$ cat src/rtl/fp_mant_divider.sv
// Iterative radix-2 restoring divider for FPU mantissa quotients: one quotient bit per cycle,
// Q = floor(Mx * 2^(WIDTH+1) / My) plus a sticky bit. Define DIV_EARLY_TERM_EN to stop on a zero remainder.
module fp_mant_divider #(
  parameter int WIDTH = 24
) (
  input  logic             CLK,
  input  logic             RST,
  input  logic             start,
  input  logic [WIDTH-1:0] Mx_conc,
  input  logic [WIDTH-1:0] My_conc,
  output logic [WIDTH+1:0] Q,
  output logic             sticky,
  output logic             busy,
  output logic             done,
  output logic             div_by_zero
);

  localparam int ITER = WIDTH + 2;
  localparam int CW   = $clog2(ITER + 1);

  localparam logic [1:0] S_IDLE = 2'd0;
  localparam logic [1:0] S_CALC = 2'd1;
  localparam logic [1:0] S_DONE = 2'd2;

  logic [1:0]       state;
  logic [WIDTH:0]   rem;
  logic [WIDTH-1:0] dvs;
  logic [CW-1:0]    cnt;

  logic [WIDTH:0]   dvs_ext;
  logic             qbit;
  logic [WIDTH:0]   rem_next;
  logic [WIDTH+1:0] q_next;
  logic [WIDTH+1:0] q_final;
  logic             last_iter;
  logic             finish_now;

  // One restoring step: subtract only when the divisor fits.
  always_comb begin
    dvs_ext   = {1'b0, dvs};
    qbit      = (rem >= dvs_ext);
    rem_next  = qbit ? (rem - dvs_ext) : rem;
    q_next    = {Q[WIDTH:0], qbit};
    last_iter = (cnt == CW'(ITER - 1));
`ifdef DIV_EARLY_TERM_EN
    // A zero remainder means every remaining quotient bit is 0, so align Q as if they had been shifted in.
    finish_now = last_iter || (rem_next == '0);
    q_final    = q_next << (CW'(ITER - 1) - cnt);
`else
    finish_now = last_iter;
    q_final    = q_next;
`endif
  end

  always_ff @(posedge CLK or negedge RST) begin
    if (!RST) begin
      state       <= S_IDLE;
      rem         <= '0;
      dvs         <= '0;
      cnt         <= '0;
      Q           <= '0;
      sticky      <= 1'b0;
      busy        <= 1'b0;
      done        <= 1'b0;
      div_by_zero <= 1'b0;
    end else begin
      // NOTE: non-blocking default here makes done a single-cycle pulse; any branch below may override it.
      done <= 1'b0;
      case (state)
        S_IDLE, S_DONE: begin
          if (start) begin
            rem    <= {1'b0, Mx_conc};
            dvs    <= My_conc;
            cnt    <= '0;
            sticky <= 1'b0;
            if (My_conc == '0) begin
              state       <= S_DONE;
              Q           <= '1;
              busy        <= 1'b0;
              done        <= 1'b1;
              div_by_zero <= 1'b1;
            end else begin
              state       <= S_CALC;
              Q           <= '0;
              busy        <= 1'b1;
              div_by_zero <= 1'b0;
            end
          end else if (state == S_DONE) begin
            state <= S_IDLE;
          end
        end
        S_CALC: begin
          cnt <= cnt + 1'b1;
          if (finish_now) begin
            state  <= S_DONE;
            busy   <= 1'b0;
            done   <= 1'b1;
            Q      <= q_final;
            rem    <= rem_next;
            sticky <= (rem_next != '0);
          end else begin
            Q   <= q_next;
            // rem_next < divisor, so its MSB is zero and the shift loses nothing.
            rem <= {rem_next[WIDTH-1:0], 1'b0};
          end
        end
        default: state <= S_IDLE;
      endcase
    end
  end

endmodule
$ cat config.mk
export PLATFORM = asap7
export DESIGN_NAME = fp_mant_divider
export DESIGN_NICKNAME = d
export VERILOG_FILES = /design/src/rtl/fp_mant_divider.sv
export SDC_FILE = /design/constraint.sdc
export NUM_CORES = 1
export LEC_CHECK = 0
export ABC_AREA = 1
export BUFFER_PORTS_ARGS = -buffer_cell BUFx2_ASAP7_75t_R
export CORE_ASPECT_RATIO = 0.8
export CORE_MARGIN = 1.2
export CORE_UTILIZATION = 30
export CORNER = BC
export DETAILED_ROUTE_END_ITERATION = 10
export PLACE_DENSITY = 0.47
export RECOVER_POWER = 50
export SYNTH_ARGS = -nofsm -noshare
export SYNTH_HDL_FRONTEND = slang
export SYNTH_SLANG_ARGS = --single-unit
$ cat constraint.sdc
# times in ps, capacitances in fF
create_clock -name CLK -period 355 [get_ports CLK]
set_input_delay 71 -clock CLK [delete_from_list [all_inputs] [get_ports CLK]]
set_output_delay 71 -clock CLK [all_outputs]
set_load 5 [all_outputs]
==> impl_metrics.yaml, run 1 <==
status:
  status: "finished, final reports clean"
sta:
  finalCritPeriodShare_pct: 93.8
  finalSetupViolations: 0
  final-hold-violation-count: 0
  rsz0062_at_grt: "false"
  skew_ps: 3.77
  worst_slew_pin_slew_ps: 188
  maxSlewHeadroom_pct: 41.3
  period_minus_slack_ps: 333
  slew_viol_final: 0
  fmax_mhz: 3000
  setup_ws_ps: 22.0
  fin_setup_tns_ps: 0
critical_path:
  crit_path_max_fanout: 12
  r2r_cells: 17
  cp.required_ps: 387
  critPathKind: "flop to flop"
  critPathArrivalTime_ps: 365
  path_cells: "INVx1, FAx1, NAND2x1, AOI21x1, NAND2x2, NAND2x2, NAND2x2, NAND2x2, NOR2x2, NAND2x1, NAND2x2, NOR2x1, NAND2x1, NOR2x1, NAND3x1, OAI21x1, NAND2x2"
  crit_path_start_kind: "flop"
  critPathMaxStageDelay_ps: 51
  cp_num_buf_inv: 1
  crit_family: "simple AND/OR/NAND/NOR gates"
  path_depth: 17
  crit_path_top_delay_cell: "DFFASRHQNx1"
  crit_top_cell: "NAND2x2"
  cp-end-kind: "flop"
final_layout:
  layout.nets: 1088
  antenna_cells: 0
  areaGrowthSynthToFinish_pct: 12.5
  drive_gt1_share_pct: 27.7
  num-fill-cells: 1881
die:
  fp.dieH_um: 19.7
  dieArea_um2: 473
  core_area_um2: 366
  initial_core_util_pct: 30.6
  die_x_um: 24.0
  rows: 63
  ioPinCount: 81
yosys:
  synth_top_flop_cell: "DFFASRHQNx1"
  yosysMostFrequentCell: "INVx1"
  synth_adder_area_share_pct: 0.182
  synth_area_um2: 112
  ys_seq_area_share_pct: 29.1
  synth_seq_cells: 86
  synth_compound_area_share_pct: 26.3
  synth_commonest_cells: "118 x INVx1, 104 x NAND2x1, 88 x NOR2x1"
  synth-async-reset-ratio_pct: 100
  synth_simple_gate_area_share_pct: 27.9
  synth_top_cell_by_area: "DFFASRHQNx1"
  synth.top_cell.area_share_pct: 29.1
  synth_cell_type_count: 40
  synthXorXnorAreaFrac_pct: 8.52
  yosysWarnings: 1
  synth_comb_area_leader: "simple AND/OR/NAND/NOR gates"
  syn_inst: 879
  yosys-top-cells-area: "DFFASRHQNx1 29%, NAND2x1 8.1%, NOR2x1 6.9%"
  synth.avg_cell_area_um2: 0.127
routing:
  wl_m4_um: 162
  avgViaCountPerCell: 7.05
  wl_per_cell_um: 2.61
  drt_first_pass_iters: 4
  wl_m2_um: 1460
  antenna_left: 0
  via_count: 8224
  dr_wl_m3_um: 1330
  drtIter0Drc: 187
  drc: 0
  drt_wl_total_um: 3050
cts:
  cts-htree-levels: 3
  cts_buffer_depth: 2
  cts_root_buffer: "BUFx8"
  clock_latency_ps: 45
  cts_setup_buffers: 0
  cts_hold_buf: 0
  cts_resized: 0
  cts_tree: "built"
  cts_sinks: 86
  numCtsBuffers: 9
  clk_pin_slew_ps: 16
global_routing:
  grt_max_degree: 56
  gr-total-overflow: 0
  grt_pass1_wl_um: 4500
  grt_pass1_vias: 7448
  globalRouteTotalUtil_pct: 7.79
min_path:
  hold_path.class: "input port to flop"
  holdPathStages: 2
placement:
  numPortBuffers: 80
  pre_cts_ws_ps: 25.3
  place.gp.congestion: 0.573
  place_hpwl_um: 2390
job:
  max-cap-violations: 0
-- metrics by stage --
step           instances  util, %  hold slack [ps]  cell area [um2]
3_3_place_gp        1151     33.7             47.2              124
5_1_grt             1167     34.4             34.1              126
4_1_cts             1167     34.4             36.4              126
3_5_place_dp        1151     33.7             47.0              124
6_report            1167     34.4             38.5              126
2_1_floorplan        964        -             49.2              116
-- layer usage --
layer	vias up	track usage [%]	part of all wire [%]
M7	-	0	0
M6	0	0	0
M5	2	2.08	3.2
M4	67	1.80	5.3
M3	346	13.8	44
M2	4714	20.5	48
M1	3095	-	-
-- flip-flops by register name, indices dropped and copies added, names as in the netlist --
register     count
Q               26
cnt              5
dvs             24
div_by_zero      1
sticky           1
state            2
rem             25
busy             1
done             1
-- cell usage in the layout (no fill, tap or decap), types with 32 or more instances in the layout --
master / Yosys / layout
INVx1: 118 / 118
NAND2x1: 104 / 104
NOR2x1: 88 / 88
DFFASRHQNx1: 86 / 86
TIEHIx1: 1 / 86
AO21x1: 84 / 84
BUFx2: 26 / 82
OAI21x1: 52 / 52
AOI21x1: 47 / 47
XOR2x2: 36 / 36
NAND2x2: 35 / 35
OA21x2: 32 / 32
-- worst paths after layout --
kind / to / slack [ps] / start
setup / recovery: sticky / 22 / dvs[1]
hold reg to reg: busy / 48 / busy
setup reg to reg: sticky / 22 / dvs[1]
min in group asynchronous: dvs[6] / 56 / RST
hold / removal: dvs[6] / 38 / My_conc[6]
max in group asynchronous: Q[21] / 247 / RST
-- cell type report --
| class | count | area [um2] | share of cell area [%] |
|---|---|---|---|
| well taps | 126 | 3.67 | 2.92 |
| multi-input cells | 633 | 70.5 | 55.9 |
| tie cells | 86 | 3.76 | 2.98 |
| flip-flops and latches | 86 | 32.6 | 25.9 |
| inverters | 121 | 5.37 | 4.26 |
| clock buffers | 9 | 1.57 | 1.25 |
| repair buffers | 99 | 7.70 | 6.11 |
| clock inverters | 7 | 0.889 | 0.706 |
-- cells by family (layout without fill, tap and decap cells) --
family	count (synthesis)	in the layout
buffers and inverters	159	236
other	1	86
DFF	86	86
AOI/OAI and AO/OA	269	269
adders and majority gates	1	1
xor gates and xnor gates	59	59
and+or+nand+nor	304	304
Power of run 1 is left out: the tool's default activity adds up to more than one toggle a clock period on the data nets, which glitch-free logic cannot reach.
==> run 2: changes to the inputs <==
--- a/config.mk
+++ b/config.mk
@@ -5,10 +5,9 @@
 export SDC_FILE = /design/constraint.sdc
 export NUM_CORES = 1
 export LEC_CHECK = 0
-export ABC_AREA = 1
+export ABC_AREA = 0
 export BUFFER_PORTS_ARGS = -buffer_cell BUFx2_ASAP7_75t_R
 export CORE_ASPECT_RATIO = 0.8
-export CORE_MARGIN = 1.2
 export CORE_UTILIZATION = 30
 export CORNER = BC
 export DETAILED_ROUTE_END_ITERATION = 10
@@ -17,3 +16,4 @@
 export SYNTH_ARGS = -nofsm -noshare
 export SYNTH_HDL_FRONTEND = slang
 export SYNTH_SLANG_ARGS = --single-unit
+export TNS_END_PERCENT = 30
==> run 2 against run 1 <==
Effect of this change:
- hold slack lost 6.6 ps
- wire length is 11% lower
- clock skew up 0.073 ps
- flip-flop and latch count did not move
- non-clock buffer count is 18 higher
- final area decreased by 12%
- synthesized area down 15%
- register-to-register slack got worse by 17 ps
- setup slack worse by 17 ps
- synthesized cell count fell by 20%
==> impl_metrics.yaml, run 2 <==
pwr:
  pwr-share-comb_pct: 74.3
  p_leak_nw: 60.4
  pwr-share-clk_pct: 5.8
  powerDensity_mw_per_mm2: 37600
  p_switching_mw: 1.75
  pwr-share-seq_pct: 19.9
  vdd_ir_drop_max_uv: 6150
  p_int_mw: 2.40
  switching_share_pct: 42.2
cts:
  clk_pin_slew_ps: 23
  cts_hold_buf: 0
  clock_latency_ps: 51
  numCtsBuffers: 9
  cts_sinks: 86
  cts_tree: "built"
  cts-htree-levels: 3
  cts_root_buffer: "BUFx4"
  cts_buffer_depth: 2
routing:
  antenna_left: 0
  drt_first_pass_iters: 4
  drt_wl_total_um: 2720
  drtIter0Drc: 245
  wl_per_cell_um: 2.74
  via_count: 7750
  drc: 0
  avgViaCountPerCell: 7.80
die:
  core_area_um2: 311
  fp.dieH_um: 17.9
  dieArea_um2: 393
  die_x_um: 21.9
  ioPinCount: 81
  rows: 58
  initial_core_util_pct: 30.6
status:
  status: "finished, final reports clean"
sta:
  finalCritPeriodShare_pct: 98.6
  finalSetupViolations: 0
  slew_viol_final: 0
  maxSlewHeadroom_pct: 45.0
  fin_hold_ws_ps: 31.9
  fin_setup_tns_ps: 0
  setup_ws_ps: 5.15
  final-hold-violation-count: 0
  worst_slew_pin_slew_ps: 176
  skew_ps: 3.85
  fmax_mhz: 2860
  period_minus_slack_ps: 350
final_layout:
  regMostFlops: "Q"
  drive_gt1_share_pct: 39.5
  utilization_pct: 35.5
  layout.nets: 925
  antenna_cells: 0
  final_common_cell: "AO21x1"
  layout_common_cells: "89 x AO21x1, 86 x DFFASRHQNx1, 86 x TIEHIx1"
  largest_reg_flops: 26
  reg_top3: "Q (26), rem (25), dvs (24)"
  areaGrowthSynthToFinish_pct: 16.0
  num-fill-cells: 1579
critical_path:
  cp.required_ps: 403
  crit_top_cell: "OR5x1"
  crit_path_max_fanout: 6
  cp-end-kind: "flop"
  critPathKind: "flop to flop"
  critPathMaxStageDelay_ps: 61
  critPathArrivalTime_ps: 398
  path_cells: "OA211x2, AO21x1, MAJx2, AO221x2, OAI21x1, BUFx3, AO22x1, XNOR2x2, OR5x1, OR5x1, OA21x2"
  crit_path_start_kind: "flop"
  crit_path_top_delay_cell: "DFFASRHQNx1"
placement:
  place_hpwl_um: 2040
  pre_cts_ws_ps: 7.54
  numPortBuffers: 80
  place.gp.congestion: 0.600
yosys:
  yosys-top-cells-area: "DFFASRHQNx1 34%, XNOR2x2 8.4%, AO21x1 8.4%"
  syn_inst: 700
  synth_commonest_cells: "91 x AO21x1, 86 x DFFASRHQNx1, 74 x INVx1"
  synth.top_cell.area_share_pct: 34.3
  synth.avg_cell_area_um2: 0.136
  yosysMostFrequentCell: "AO21x1"
  synth_top_flop_cell: "DFFASRHQNx1"
  synth-async-reset-ratio_pct: 100
  yosysWarnings: 1
  ys_seq_area_share_pct: 34.3
  synth_top_cell_by_area: "DFFASRHQNx1"
  synth_seq_cells: 86
  synth_area_um2: 95.2
  synth_cell_type_count: 45
global_routing:
  globalRouteTotalUtil_pct: 8.23
  grt_max_degree: 58
  gr-total-overflow: 0
  grt_pass1_wl_um: 3980
  grt_pass1_vias: 6726
job:
  max-cap-violations: 0
min_path:
  hold_path.class: "input port to flop"
-- run 2: changes by cell type after synthesis, moves of 15 or more --
cell / change
NAND3x1: -17
NOR2x1: -75
AO22x1: +15
OA211x2: +40
XNOR2x2: +33
AND2x2: +32
XOR2x2: -34
NAND2x1: -75
AOI21x1: -20
INVx1: -44
OAI21x1: -44
NAND2x2: -35
-- run 2: layout make-up --
type                       count  area [um2]  share of cell area [%]
clock buffer                  10        1.09                   0.991
clock inverter                 6        1.24                    1.12
inverter                      81        3.70                    3.36
multi-input combinational    492        55.4                    50.2
sequential                    86        32.6                    29.5
tap                          116        3.38                    3.06
tie                           86        3.76                    3.41
timing repair buffer         117        9.17                    8.31
-- run 2: per-layer routing --
metal | vias up | track usage [%] | wire length, um
M7 | - | 0 | 0
M5 | 0 | 1.75 | 76
M3 | 486 | 14.6 | 1210
M2 | 4430 | 22.3 | 1220
M6 | 0 | 0 | 0
M4 | 85 | 1.84 | 211
M1 | 2749 | - | -
-- run 2: worst paths after layout --
check / cells past startpoint / slack (ps) / startpoint / to
max: 11 / 5 / dvs[12] / sticky
min: 2 / 32 / My_conc[11] / dvs[11]
max reg2reg: 11 / 5 / dvs[12] / sticky
min reg2reg: 1 / 39 / div_by_zero / div_by_zero
max in group asynchronous: 2 / 216 / RST / dvs[10]
min in group asynchronous: 1 / 38 / RST / Q[7]
-- run 2: power groups by stage --
stage	Clock (mW)	Sequential [mW]	Combinational, mW
3_3_place_gp	0	0.838	3.05
6_report	0.241	0.824	3.08
5_1_grt	0.259	0.839	3.19
2_1_floorplan	0	0.807	2.66
4_1_cts	0.248	0.825	3.05
3_5_place_dp	0	0.837	3.03
-- run 2: cells by family (layout without fill, tap and decap cells) --
group | count (synthesis) | after routing | synth area share [%]
other | 1 | 86 | 0.0460
adders and majority gates | 5 | 5 | 0.766
and+or+nand+nor | 168 | 168 | 16.1
buffers and inverters | 121 | 214 | 7.49
AOI/OAI and AO/OA | 262 | 262 | 31.6
xor gates and xnor gates | 57 | 57 | 9.68
DFF | 86 | 86 | 34.3
-- run 2: critical path: cells and delay by family (launching register included) --
family	cells	cell delay, ps
buffers and inverters	1	20
adder cells (fa/ha/maj)	1	21
flip-flops	1	61
XOR/XNOR	1	28
AO/OA/AOI/OAI	6	155
AND/OR/NAND/NOR	2	60
-- run 2: stage by stage --
stage                     area (um2)  power [mW]  instances
after floorplan                 98.9        3.47        785
after global placement           108        3.89        973
after CTS                        110        4.12        989
after detailed placement         108        3.87        973
final                            110        4.15        994
after global routing             110        4.29        994
-- run 2: timing repair --
item,4_1_cts,5_1_grt
setup buffers,0,4
resized for setup,0,3
setup endpoints to repair,0,1
Power figures use the tool's default switching activity.
